## src/rtl/key_matrix_pkg.sv

```systemverilog
// Shared definitions for the key matrix scanner: FSM encoding, event field
// layout and a width helper used to size every counter in the design.
package key_matrix_pkg;

   // Scanner FSM: DRIVE settles a column, EVAL walks its rows.
   typedef enum logic {
      ST_DRIVE = 1'b0,
      ST_EVAL  = 1'b1
   } scan_state_t;

   // Bits needed to hold values 0 .. n-1 (never less than one bit).
   function automatic int cnt_width(input int n);
      return (n <= 1) ? 1 : $clog2(n);
   endfunction

   // Key index width for a ROWS x COLS matrix.
   function automatic int key_width(input int rows, input int cols);
      return cnt_width(rows * cols);
   endfunction

   // Event word layout when release events are carried: {key, press}.
   localparam int EVT_PRESS_LSB = 0;
   localparam int EVT_KEY_LSB   = 1;

endpackage

```

## src/rtl/key_event_fifo.sv

```systemverilog
// First-word-fall-through event queue. A push is only taken when the queue
// is not full at the start of the cycle; a simultaneous pop does not make
// room for it. The head word reads as zero while the queue is empty.
module key_event_fifo #(
   parameter int WIDTH = 3,
   parameter int DEPTH = 4
) (
   input  logic             clk,
   input  logic             rst_n,
   input  logic             i_push,
   input  logic [WIDTH-1:0] i_push_data,
   output logic             o_full,
   input  logic             i_pop,
   output logic [WIDTH-1:0] o_pop_data,
   output logic             o_empty
);

   localparam int AW = $clog2(DEPTH);

   logic [WIDTH-1:0] r_mem [DEPTH];
   logic [AW:0]      r_wr_ptr;
   logic [AW:0]      r_rd_ptr;
   logic             w_push_ok;
   logic             w_pop_ok;

   assign o_empty    = (r_wr_ptr == r_rd_ptr);
   assign o_full     = (r_wr_ptr[AW-1:0] == r_rd_ptr[AW-1:0]) &&
                       (r_wr_ptr[AW] != r_rd_ptr[AW]);
   assign w_push_ok  = i_push & ~o_full;
   assign w_pop_ok   = i_pop & ~o_empty;
   assign o_pop_data = o_empty ? '0 : r_mem[r_rd_ptr[AW-1:0]];

   // Storage write; contents need no reset because empty masks the head.
   always_ff @(posedge clk) begin
      if (w_push_ok) r_mem[r_wr_ptr[AW-1:0]] <= i_push_data;
   end

   // Pointer update; reset discards everything queued.
   always_ff @(posedge clk or negedge rst_n) begin
      if (!rst_n) begin
         r_wr_ptr <= '0;
         r_rd_ptr <= '0;
      end else begin
         if (w_push_ok) r_wr_ptr <= r_wr_ptr + (AW+1)'(1);
         if (w_pop_ok)  r_rd_ptr <= r_rd_ptr + (AW+1)'(1);
      end
   end

endmodule

```

## src/rtl/key_matrix_scanner.sv

```systemverilog
// Key matrix scanner: drives one column low at a time, samples the rows after
// a settle time, debounces each key with a per-key scan counter and queues
// press (and optionally release) events.
// Build option: define KEY_MATRIX_RELEASE_EVT_EN to also queue release events.
//
// Event handshake: evt_valid is high whenever the queue holds an event and
// evt_key/evt_press show the oldest one; the event is consumed on any clock
// edge where evt_valid and evt_ready are both high. evt_valid never drops
// without that transfer except on reset.
module key_matrix_scanner
   import key_matrix_pkg::*;
#(
   parameter int ROWS           = 4,
   parameter int COLS           = 4,
   parameter int SETTLE_CYCLES  = 100,
   parameter int DEBOUNCE_SCANS = 4,
   parameter int FIFO_DEPTH     = 4
) (
   input  logic                          clk,
   input  logic                          rst_n,
   input  logic                          scan_en,
   input  logic [ROWS-1:0]               row_in,
   output logic [COLS-1:0]               col_n,
   output logic [ROWS*COLS-1:0]          key_state,
   output logic                          evt_valid,
   input  logic                          evt_ready,
   output logic [$clog2(ROWS*COLS)-1:0]  evt_key,
   output logic                          evt_press,
   output logic                          o_dbg_state
);

   localparam int N     = ROWS * COLS;
   localparam int KEY_W = key_width(ROWS, COLS);
   localparam int COL_W = cnt_width(COLS);
   localparam int ROW_W = cnt_width(ROWS);
   localparam int SET_W = cnt_width(SETTLE_CYCLES);
   localparam int CNT_W = cnt_width(DEBOUNCE_SCANS);
`ifdef KEY_MATRIX_RELEASE_EVT_EN
   localparam int EVT_W = KEY_W + 1;
`else
   localparam int EVT_W = KEY_W;
`endif

   scan_state_t      r_state, w_state_nxt;
   logic [SET_W-1:0] r_settle, w_settle_nxt;
   logic [COL_W-1:0] r_col, w_col_nxt;
   logic [ROW_W-1:0] r_row, w_row_nxt;
   logic [ROWS-1:0]  r_sample, w_sample_nxt;
   logic [N-1:0]     r_key_state, w_key_state_nxt;
   logic [CNT_W-1:0] r_cnt [N];
   logic [CNT_W-1:0] w_cnt_nxt [N];
   logic [COLS-1:0]  r_col_n, w_col_n_nxt;

   logic [KEY_W-1:0] w_key;
   logic             w_smp;
   logic             w_need_evt;
   logic             w_push;
   logic [EVT_W-1:0] w_push_data;
   logic [EVT_W-1:0] w_head;
   logic             w_full;
   logic             w_empty;

   assign w_key = KEY_W'(r_col) * KEY_W'(ROWS) + KEY_W'(r_row);
   assign w_smp = r_sample[r_row];

`ifdef KEY_MATRIX_RELEASE_EVT_EN
   assign w_need_evt  = 1'b1;
   assign w_push_data = {w_key, w_smp};
   assign evt_key     = w_head[EVT_W-1:EVT_KEY_LSB];
   assign evt_press   = w_head[EVT_PRESS_LSB];
`else
   assign w_need_evt  = w_smp;
   assign w_push_data = w_key;
   assign evt_key     = w_head;
   assign evt_press   = 1'b1;
`endif

   assign col_n       = r_col_n;
   assign key_state   = r_key_state;
   assign evt_valid   = ~w_empty;
   assign o_dbg_state = (r_state == ST_EVAL);

   // Next-state logic: column settle/sample, per-row debounce and event push.
   always_comb begin
      w_state_nxt     = r_state;
      w_settle_nxt    = r_settle;
      w_col_nxt       = r_col;
      w_row_nxt       = r_row;
      w_sample_nxt    = r_sample;
      w_key_state_nxt = r_key_state;
      w_cnt_nxt       = r_cnt;
      w_push          = 1'b0;
      case (r_state)
         ST_DRIVE: begin
            if (!scan_en) begin
               w_settle_nxt = '0;
            end else if (r_settle == SET_W'(SETTLE_CYCLES - 1)) begin
               w_sample_nxt = ~row_in;
               w_settle_nxt = '0;
               w_row_nxt    = '0;
               w_state_nxt  = ST_EVAL;
            end else begin
               w_settle_nxt = r_settle + SET_W'(1);
            end
         end
         ST_EVAL: begin
            // A change that needs a queue slot while the queue is full
            // freezes the FSM on this row; nothing else moves.
            if (!(w_smp != r_key_state[w_key] &&
                  r_cnt[w_key] >= CNT_W'(DEBOUNCE_SCANS - 1) &&
                  w_need_evt && w_full)) begin
               if (w_smp == r_key_state[w_key]) begin
                  w_cnt_nxt[w_key] = '0;
               end else if (r_cnt[w_key] < CNT_W'(DEBOUNCE_SCANS - 1)) begin
                  w_cnt_nxt[w_key] = r_cnt[w_key] + CNT_W'(1);
               end else begin
                  w_key_state_nxt[w_key] = w_smp;
                  w_cnt_nxt[w_key]       = '0;
                  w_push                 = w_need_evt;
               end
               if (r_row == ROW_W'(ROWS - 1)) begin
                  w_row_nxt   = '0;
                  w_col_nxt   = (r_col == COL_W'(COLS - 1)) ? '0 : r_col + COL_W'(1);
                  w_state_nxt = ST_DRIVE;
               end else begin
                  w_row_nxt = r_row + ROW_W'(1);
               end
            end
         end
         default: w_state_nxt = ST_DRIVE;
      endcase
      // Pins are registered so reset forces them high immediately.
      if (w_state_nxt == ST_EVAL || scan_en) begin
         w_col_n_nxt = ~(COLS'(1) << w_col_nxt);
      end else begin
         w_col_n_nxt = '1;
      end
   end

   // State registers.
   always_ff @(posedge clk or negedge rst_n) begin
      if (!rst_n) begin
         r_state     <= ST_DRIVE;
         r_settle    <= '0;
         r_col       <= '0;
         r_row       <= '0;
         r_sample    <= '0;
         r_key_state <= '0;
         r_cnt       <= '{default: '0};
         r_col_n     <= '1;
      end else begin
         r_state     <= w_state_nxt;
         r_settle    <= w_settle_nxt;
         r_col       <= w_col_nxt;
         r_row       <= w_row_nxt;
         r_sample    <= w_sample_nxt;
         r_key_state <= w_key_state_nxt;
         r_cnt       <= w_cnt_nxt;
         r_col_n     <= w_col_n_nxt;
      end
   end

   key_event_fifo #(
      .WIDTH (EVT_W),
      .DEPTH (FIFO_DEPTH)
   ) u_fifo (
      .clk         (clk),
      .rst_n       (rst_n),
      .i_push      (w_push),
      .i_push_data (w_push_data),
      .o_full      (w_full),
      .i_pop       (evt_valid & evt_ready),
      .o_pop_data  (w_head),
      .o_empty     (w_empty)
   );

endmodule

```

## config.mk

```make
export PLATFORM = ihp-sg13g2
export DESIGN_NAME = key_matrix_scanner
export DESIGN_NICKNAME = d
export VERILOG_FILES = /design/src/rtl/key_matrix_pkg.sv /design/src/rtl/key_event_fifo.sv /design/src/rtl/key_matrix_scanner.sv
export SDC_FILE = /design/constraint.sdc
export NUM_CORES = 1
export LEC_CHECK = 0
export BUFFER_PORTS_ARGS = -buffer_cell sg13g2_buf_2
export CAP_MARGIN = 20
export CORE_ASPECT_RATIO = 2
export CORE_MARGIN = 25
export CORE_UTILIZATION = 32
export CTS_BUF_LIST = sg13g2_buf_4
export CTS_CLUSTER_SIZE = 6
export DETAILED_ROUTE_END_ITERATION = 8
export GPL_TIMING_DRIVEN = 0
export REMOVE_ABC_BUFFERS = 1
export SYNTH_ARGS = -nofsm -noshare
export SYNTH_HDL_FRONTEND = slang
export SYNTH_SLANG_ARGS = --single-unit
```

## constraint.sdc

```tcl
create_clock -name clk -period 4.5 [get_ports clk]
set_clock_uncertainty 0.2 [all_clocks]
set_input_delay 0.45 -clock clk [delete_from_list [all_inputs] [get_ports clk]]
set_output_delay 0.45 -clock clk [all_outputs]
set_load 0.1 [all_outputs]
```

# --- After elaboration in Yosys (flattened, before gate mapping) ---
# Memory sizes are Yosys's and may differ from the RTL's.
# Cells that the tools add are included.
word_totals:
  reg_bits: 74
  latch_bits: 0
  mem_bits_rw: 16
  mem_bits_ro: 0
  inputBits: 8
  out_inout_bits: 27
  wordCells: 116
  mem_count: 1
classes:
  add_sub_neg: 7
  mul: 0
  div_mod_pow: 0
  n_lt_le_gt_ge: 7
  eq_ne: 11
  n_shift: 1
  n_mux: 39
  bitwise_logic: 14
  n_reduce_logical: 11
mem_list:
  columns: ["name", "words", "width", "rd", "rd_ports_with_merged_regs", "write_ports", "line_no", "source"]
  rows:
  - ["u_fifo.r_mem", 4, 4, 1, 0, 1, "key_event_fifo.sv:20", "logic [WIDTH-1:0] r_mem [DEPTH];"]
op_table:
  columns: ["operator", "n"]
  rows:
  - ["$mux W32", 2]
  - ["$and A32 B32 Y32", 1]
  - ["$bwmux W32", 1]
  - ["$not A32 Y32", 1]
  - ["$mux W2", 11]
  - ["$bwmux W16", 1]
  - ["$mux W7", 2]
  - ["$mux W1", 13]
  - ["$bmux W2 S4", 1]
  - ["$demux W2 S4", 1]
  - ["$mux W4", 2]
  - ["$not A4 Y4", 2]
  - ["$add A7 B1 Y7 const B", 1]
  - ["$eq A7 B7 Y1 const B", 1]
  - ["$add A2 B1 Y2 const B", 3]
  - ["$add A3 B1 Y3 const B", 2]
  - ["$logic_and A1 B1 Y1", 6]
  - ["$ne A2 B2 Y1 const B", 3]
  - ["$not A1 Y1", 6]
  - ["$reduce_and A3 Y1", 2]
  - ["$ge A5 B5 Y1 const B", 1]
  - ["$lt A4 B5 Y1 const B", 1]
  - ["$lt A5 B1 Y1 const B", 1]
  - ["$not A4 Y5", 1]
  - ["other kinds (20)", 24]

# --- Longest topological paths before layout ---
# Gate-level depths: netlist of the first run.
depth:
  word_depth: 14
  ltp_mapped: 11

# --- Hierarchy ---
# From an unflattened synthesis of the first run, not the netlist that was laid out.
unflattened:
  hier_cells: 419
  area_unflattened_um2: 8623.6
modules_own_cells:
  columns: ["module", "instances", "cells_each", "area_per_inst_um2", "seq_area_each_um2"]
  rows:
  - ["key_matrix_scanner", 1, 332, 6649.5, 3331.2]
  - ["key_event_fifo", 1, 87, 1974.1, 1077.8]

# --- Least setup slack after synthesis of the first run ---
# Ideal clock, no wire load.
synth_path:
  kind: "reg2out"
  start: "reg u_fifo.r_rd_ptr[1]"
  end: "out evt_key[0]"
  arrival_time_ns: 1.438
  t_required_ns: 3.850
  slack_ns: 2.412
  path_stages_with_launch: 6
  n_path_buf: 1
  cell_sequence: "dfrbpq_1 > buf_1 > xor2_1 > nor2_1 > nand2_1 > and2_1"
synth_via:
  elab_chain_cells: 2
  word_cells_on_any_way: 3
  classes_between: "1 x eq/ne; 1 x mux; 1 x memory"
synth_rtl:
  columns: ["item", "line_no", "source"]
  rows:
  - ["start, declared", "key_event_fifo.sv:22", "logic [AW:0] r_rd_ptr;"]
  - ["start signal, assigned", "key_event_fifo.sv:45", "if (w_pop_ok) r_rd_ptr <= r_rd_ptr + (AW+1)'(1);"]
  - ["$mem_v2 Z4 W4 or $eq A3 B3 Y1 (tied branches)", null, null]
  - ["$mux W4 *", "key_event_fifo.sv:31", "assign o_pop_data = o_empty ? '0 : r_mem[r_rd_ptr[AW-1:0]];"]
  - ["end, declared", "key_matrix_scanner.sv:27", "output logic [$clog2(ROWS*COLS)-1:0] evt_key,"]
# Mark *: on every way between the ends. The rest lies on a longest branch, timed or not.

# --- Worst setup path after layout of the first run ---
layout_path:
  start: "reg r_row[0]"
  end: "reg r_col_n[3], in the netlist col_n[3]"
layout_via:
  elab_chain_cells: 14
  word_cells_on_any_way: 25
  classes_between: "1 x add/sub; 1 x order compare; 2 x eq/ne; 1 x shift; 14 x mux; 2 x bitwise; 4 x reduce/logical"
layout_rtl:
  columns: ["item", "line_no", "source"]
  rows:
  - ["start, declared", "key_matrix_scanner.sv:47", "logic [ROW_W-1:0] r_row, w_row_nxt;"]
  - ["start signal, assigned", "key_matrix_scanner.sv:155", "r_row <= w_row_nxt;"]
  - ["$add A4 B2 Y4", "key_matrix_scanner.sv:63", "assign w_key = KEY_W'(r_col) * KEY_W'(ROWS) + KEY_W'(r_row);"]
  - ["$not A4 Y5 (not written as such)", "key_matrix_scanner.sv:110", "r_cnt[w_key] >= CNT_W'(DEBOUNCE_SCANS - 1) &&"]
  - ["$bmux W2 S4", "key_matrix_scanner.sv:110", null]
  - ["$mux W2 (not written as such) (2 in a row)", "key_matrix_scanner.sv:110", null]
  - ["$ge A2 B2 Y1", "key_matrix_scanner.sv:110", null]
  - ["$logic_and A1 B1 Y1", "key_matrix_scanner.sv:109", "if (!(w_smp != r_key_state[w_key] &&"]
  - ["$logic_and A1 B1 Y1", "key_matrix_scanner.sv:110", null]
  - ["$logic_and A1 B1 Y1", "key_matrix_scanner.sv:111", "w_need_evt && w_full)) begin"]
  - ["$mux W2", "key_matrix_scanner.sv:109", null]
  - ["$mux W2", "key_matrix_scanner.sv:93", "case (r_state)"]
  - ["$shl A1 B2 Y4", "key_matrix_scanner.sv:134", "w_col_n_nxt = ~(COLS'(1) << w_col_nxt);"]
  - ["$not A4 Y4", "key_matrix_scanner.sv:134", null]
  - ["$mux W4 *", "key_matrix_scanner.sv:133", "if (w_state_nxt == ST_EVAL || scan_en) begin"]
  - ["end signal, assigned", "key_matrix_scanner.sv:159", "r_col_n <= w_col_n_nxt;"]
  - ["end, declared", "key_matrix_scanner.sv:52", "logic [COLS-1:0] r_col_n, w_col_n_nxt;"]
# Mark *: on every way between the ends. The rest lies on a longest branch, timed or not. The select of a mux whose other input is x is not followed.
# A chain may end at the register's enable or synchronous reset.

==> impl_metrics.env, run 1 <==
export IMPL_status="finished with violations"
export IMPL_violations="max-fanout violations"
export IMPL_critPathBufInv=5
export IMPL_vias=3217
export IMPL_drcViolationCount=0
export IMPL_vdd_ir_drop_max_mv=3.652
export IMPL_wl_per_cell_um=33.18
export IMPL_metal2_length_um=9059
export IMPL_worst_path_stages=11
export IMPL_core_um2=25160
export IMPL_layout_commonest_cell="dfrbpq_1"
export IMPL_synth_area_um2=8261
export IMPL_setup_viol=0
export IMPL_n_fill_cell=1595
export IMPL_n_antenna_cell=0
export IMPL_crit_type="reg2reg"
export IMPL_min_period_over_period_pct=59.33
export IMPL_cp_start_kind="flop"
export IMPL_drv_fanout=1
export IMPL_synthCells=389
export IMPL_wirelength_um=15800
export IMPL_ys_seq_area_share_pct=53.37
export IMPL_syn_to_final_growth_pct=7.446
export IMPL_drv_slew=0
export IMPL_die_w_um=163.6
export IMPL_metal4_usage_pct=0.1286
export IMPL_path_delay_family="buffers and inverters"
export IMPL_hold_path_depth=1
export IMPL_totalNegativeSetupSlack_ns=0
export IMPL_whs_ns=0.08968
export IMPL_metal3_usage_pct=6.653
export IMPL_crit_path_max_fanout=8
export IMPL_start_util_pct=32.84
export IMPL_synth_area_per_cell_um2=21.24
export IMPL_hpwl_um=12520
export IMPL_grt_pass1_vias=3380
export IMPL_crit_top_cell="buf_1"
export IMPL_rows=59
export IMPL_period_needed_ns=2.670
export IMPL_hold_end="u_fifo.r_wr_ptr[2]"
export IMPL_timing_fmax_ghz=0.3746
export IMPL_root_buffer="buf_4"
export IMPL_cts_sinks=90
export IMPL_portBuffers=33
export IMPL_critPathRequiredTime_ns=4.48
export IMPL_min_from="u_fifo.r_wr_ptr[2]"
export IMPL_grt_pass1_wl_um=24330
export IMPL_use_metal2_pct=13.99
export IMPL_wl_metal4_um=472
export IMPL_rrSetupSlack_ns=1.83
export IMPL_end_kind="flop"
export IMPL_maxCapViolCount=0
export IMPL_n_tap_cell=0
export IMPL_cts_max_path_buffers=2
export IMPL_drt_vias_per_instance=6.758
export IMPL_hold_viol_final=0
export IMPL_regArea_um2=4409
export IMPL_cts_hold_buf=0
export IMPL_wl_metal3_um=6263
export IMPL_p_leak_nw=1054
export IMPL_multiInputGateArea_um2=3353
export IMPL_cts_max_level=4
export IMPL_tightest_slew_ns=0.3116
export IMPL_dieArea_um2=45360
export IMPL_drtAntennaViolNets=0
export IMPL_rsz0062_at_grt="false"
export IMPL_mostFrequentLayoutCells="dfrbpq_1 (90), mux2_1 (56), buf_1 (47)"
export IMPL_min_path_type="reg2reg"
export IMPL_crit_chain="buf_1 > buf_1 > mux4_1 > a22oi_1 > and2_1 > or4_1 > buf_1 > buf_1 > buf_1 > nand3_1 > mux2_1"
export IMPL_cts_tree="done"
export IMPL_crit_arrival_ns=2.65
export IMPL_first_pass_iters=4
export IMPL_synth_warnings=1
export IMPL_slowest_delay_ns=0.32
export IMPL_ys_ff_latch=90
export IMPL_overflow=0
export IMPL_grt_start_max_net_pins=17
export IMPL_rr_endpoint="col_n[3]"
export IMPL_antenna_found_initial=0
export IMPL_cts_made_buffers=17
export IMPL_ios=35
export IMPL_synth_distinct_cells=33
export IMPL_grt_usage_pct=4.996
export IMPL_r2r_start="r_row[0]"
export IMPL_maxSlewHeadroom_pct=87.57
export IMPL_drive_above_1_share_pct=11.34
export IMPL_drtIter0Drc=231
export IMPL_critical_path_slowest_cell="mux4_1"
export IMPL_grt_busiest_layer="Metal2"
export IMPL_r2r_cells=11
export IMPL_clkTransAtPathRegs_ns=0.05
export IMPL_power_density_nw_per_um2=223.8
export IMPL_die_y_um=277.2
export IMPL_clock_latency_ns=0.29
export IMPL_utilization_pct=35.28
export IMPL_layout_nets=480
export IMPL_post_cts_setup_buffers=0
export IMPL_cts_resized_gates=0
export IMPL_gp_congestion=0.5011
power breakdown:
group,switching (mW),internal (mW)
Clock,0.176,0.142
Sequential,0.0396,1.16
Combinational,0.232,0.235
cell usage after synthesis, drive strengths merged:
cell type,instances,area share [%]
a22oi,5,0.66
a21oi,38,4.2
a21o,3,0.46
nor2b,6,0.66
mux2,57,13
tiehi,1,0.088
nand3,8,0.88
mux4,16,7.4
and3,1,0.15
nand4,3,0.40
nor4,3,0.66
o21ai,14,1.5
xor2,3,0.53
buf,32,5.1
xnor2,10,1.8
nand2,33,2.9
inv,13,0.86
nand3b,2,0.31
dfrbpq,90,53
nor2,17,1.5
or2,3,0.33
nand2b,9,0.99
or4,1,0.18
and4,4,0.70
nor3,6,0.66
and2,11,1.2
metal layers:
layer   part of all wire [%]  vias to the layer above
Metal1                     -                     1607
Metal2                    57                     1551
Metal3                    40                       59
Metal4                   3.0                        0
Metal5                     0                        -
final cells by class:
class / count / share of cell area, %
Clock buffer: 17 / 2.780
Multi-Input combinational cell: 253 / 37.78
Clock inverter: 6 / 0.3679
Inverter: 13 / 0.7972
Tie cell: 17 / 1.390
Sequential cell: 90 / 49.67
Timing Repair Buffer: 80 / 7.216
stage by stage:
stage                     power, mW  instance area, µm²  worst slack (ns)  std cells
final                         1.986                8876             1.830        476
after global routing          2.059                8876             1.654        476
after CTS                     1.996                8876             1.845        476
after detailed placement      1.684                8597             1.866        453
after global placement        1.653                8256             1.380        406
after floorplan               1.556                7956             2.062        373
registers in the layout (all words and copies together) (netlist names), 3 cells and up:
register / flops
col_n: 4
key_state: 16
r_cnt: 32
r_sample: 4
r_settle: 7
u_fifo.r_mem: 16
u_fifo.r_rd_ptr: 3
u_fifo.r_wr_ptr: 3
worst register-to-register path: cells and delay by family, from the launching register on:
family / cells / stage delay (ns)
DFF: 1 / 0.18
AOI/OAI and AO/OA: 1 / 0.14
buffers and inverters: 5 / 0.97
muxes: 2 / 0.51
and+or+nand+nor: 3 / 0.55
kinds of logic (layout without fill, tap and decap cells):
kind of cell              count (synthesis)  in the layout  synth area share, %
muxes                                    73             73                19.92
DFF                                      90             90                53.37
AOI/OAI and AO/OA                        60             60                6.829
xor gates and xnor gates                 13             13                2.284
and+or+nand+nor                         107            107                11.55
other                                     1             17              0.08786
buffers and inverters                    45            116                5.952
worst max-delay path by stage:
stage	from	to	slack, ns
finish	r_row[0]	col_n[3]	1.83
global route	r_row[0]	col_n[3]	1.65
CTS	r_row[0]	col_n[3]	1.84
detailed placement	r_row[0]	col_n[3]	1.87
global placement	r_row[1]	u_fifo.r_mem[3][0]	1.38
floorplan	r_row[1]	u_fifo.r_mem[3][1]	2.06
Note: power is estimated with default switching activity, not from simulation.
==> run 2, diff against run 1 <==
- clock period: 4.5 -> 2.25 ns (I/O delays scaled with it)
==> run 2 against run 1 <==
Effect of this change:
- the flow still finishes with violations (max-fanout violations)
- sequential share of layout area shrank 0.81 points
- worst hold slack lost 0.041 ns
- cell area up 1.7%
- die area unchanged
- sequential power grew 100%
- non-clock buffer count increased by 4
- first-iteration DRC count decreased by 11%
- clock-buffer cell count stayed put
- utilization increased by 0.61 points
- clock power is 100% higher
- total power up 100%
- fmax is 25% higher
- largest cell class unchanged
==> impl_metrics.env, run 2 (synthesized netlist as in run 1, its figures left out) <==
export IMPL_status="finished with violations"
export IMPL_violations="max-fanout violations"
export IMPL_first_pass_iters=4
export IMPL_grt_usage_pct=5.005
export IMPL_crit_path_max_fanout=8
export IMPL_cts_tree="done"
export IMPL_drv_fanout=1
export IMPL_regMostFlops="r_cnt"
export IMPL_min_path_type="in2reg"
export IMPL_critPathBufInv=3
export IMPL_tightest_slew_ns=0.3141
export IMPL_end_kind="flop"
export IMPL_cp_start_kind="flop"
export IMPL_overflow=0
export IMPL_totalNegativeSetupSlack_ns=0
export IMPL_p_leak_nw=1049
export IMPL_vias=3256
export IMPL_n_tap_cell=0
export IMPL_rrSetupSlack_ns=0.11
export IMPL_critPathRequiredTime_ns=2.23
export IMPL_drive_above_1_share_pct=15.00
export IMPL_path_delay_family="multiplexers"
export IMPL_min_period_over_period_pct=95.25
export IMPL_grt_busiest_layer="Metal2"
export IMPL_cts_made_buffers=17
export IMPL_root_buffer="buf_4"
export IMPL_vdd_ir_drop_max_mv=7.550
export IMPL_grt_pass1_wl_um=24420
export IMPL_grt_pass1_vias=3398
export IMPL_timing_fmax_ghz=0.4666
export IMPL_dieArea_um2=45360
export IMPL_hold_end="col_n[2]"
export IMPL_period_needed_ns=2.143
export IMPL_cts_sinks=90
export IMPL_min_from="scan_en"
export IMPL_ios=35
export IMPL_antenna_found_initial=0
export IMPL_die_w_um=163.6
export IMPL_layout_nets=484
export IMPL_drt_vias_per_instance=6.783
export IMPL_portBuffers=33
export IMPL_layout_commonest_cell="dfrbpq_1"
export IMPL_largest_register_ffs=32
export IMPL_r2r_start="r_row[1]"
export IMPL_clkTransAtPathRegs_ns=0.05
export IMPL_crit_type="reg2reg"
export IMPL_final_area_um2=9030
export IMPL_hold_viol_final=0
export IMPL_maxCapViolCount=0
export IMPL_grt_start_max_net_pins=17
export IMPL_wirelength_um=15870
export IMPL_drtAntennaViolNets=0
export IMPL_cts_max_path_buffers=2
export IMPL_hold_path_depth=4
export IMPL_mostFrequentLayoutCells="dfrbpq_1 (88), mux2_1 (56), buf_2 (40)"
export IMPL_hpwl_um=12520
export IMPL_core_um2=25160
export IMPL_start_util_pct=32.84
export IMPL_n_antenna_cell=0
export IMPL_rsz0062_at_grt="false"
export IMPL_setup_viol=0
export IMPL_cts_max_level=4
export IMPL_critical_path_slowest_cell="and4_2"
export IMPL_finalPower_mw=4.016
export IMPL_use_metal2_pct=14.07
export IMPL_crit_arrival_ns=2.12
export IMPL_r2r_cells=9
export IMPL_rr_endpoint="u_fifo.r_mem[1][0]"
export IMPL_drcViolationCount=0
export IMPL_clock_latency_ns=0.29
export IMPL_metal4_usage_pct=0.06925
export IMPL_power_density_nw_per_um2=444.7
export IMPL_maxSlewHeadroom_pct=87.47
export IMPL_die_y_um=277.2
export IMPL_drv_slew=0
export IMPL_gp_congestion=0.5011
export IMPL_crit_chain="buf_4 > mux2_1 > mux4_1 > mux2_2 > nor4_2 > buf_2 > buf_2 > and4_2 > mux2_1"
export IMPL_slowest_delay_ns=0.26
export IMPL_rows=59
export IMPL_wl_per_cell_um=33.06
export IMPL_place_area_um2=8597
export IMPL_whs_ns=0.04867
export IMPL_metal3_usage_pct=6.668
export IMPL_drtIter0Drc=205
export IMPL_syn_to_final_growth_pct=9.313
export IMPL_utilization_pct=35.90
[run 2: changes by cell type in the layout (fill, tap and decap cells not counted)]
cell / delta
and4_1: -3
and4_2: +3
buf_1: -13
buf_2: +7
buf_4: +3
buf_8: +2
dfrbpq_1: -2
dfrbpq_2: +2
dlygate4sd3_1: +5
nor2_1: -1
nor2_2: +1
[run 2: power by group]
| part | switching, mW | internal, mW |
|---|---|---|
| logic | 0.448 | 0.504 |
| clock network | 0.353 | 0.284 |
| registers | 0.102 | 2.32 |
| total | 0.903 | 3.11 |
[run 2: metrics by stage]
stage	cells	setup WS, ns
after global routing	480	0.02147
after detailed placement	453	-0.3843
after CTS	481	0.03338
final	480	0.1069
after floorplan	373	-0.1882
after global placement	406	-0.8699
[run 2: tightest hold or removal path: cells and delay by family]
| family | cells | cell delay (ns) |
|---|---|---|
| compound gates | 1 | 0.05 |
| simple gates | 1 | 0.05 |
| buf+inv | 2 | 0.17 |
[run 2: area by class of cell]
| cell class | count | area, µm² |
|---|---|---|
| Fill cell | 1585 | 16130 |
| Sequential cell | 90 | 4413 |
| Multi-Input combinational cell | 253 | 3362 |
| Timing Repair Buffer | 84 | 782.0 |
| Clock buffer | 17 | 246.8 |
| Tie cell | 17 | 123.4 |
| Inverter | 13 | 70.76 |
| Clock inverter | 6 | 32.66 |
[run 2: worst max-delay path by stage]
stage                         endpoint  slack [ns]  startpoint  cells after the start
floorplan           u_fifo.r_mem[3][1]       -0.19    r_row[1]                      6
global placement    u_fifo.r_mem[3][0]       -0.87    r_row[1]                      6
detailed placement            col_n[3]       -0.38    r_row[0]                     11
CTS                 u_fifo.r_mem[3][1]        0.03    r_row[1]                      9
global route        u_fifo.r_mem[1][0]        0.02    r_row[1]                      9
finish              u_fifo.r_mem[1][0]        0.11    r_row[1]                      9
[run 2: timing repair]
action,CTS,global route
pin swaps,2,0
setup endpoints to repair,44,26
resized for setup,17,6
setup buffers,2,0
hold endpoints to repair,7,0
hold buffers,5,0
[run 2: routing by layer]
layer / wire length, µm / share of wire (%)
Metal4: 700 / 4.4
Metal3: 6244 / 39
Metal2: 8910 / 56
Metal5: 12 / 0.076
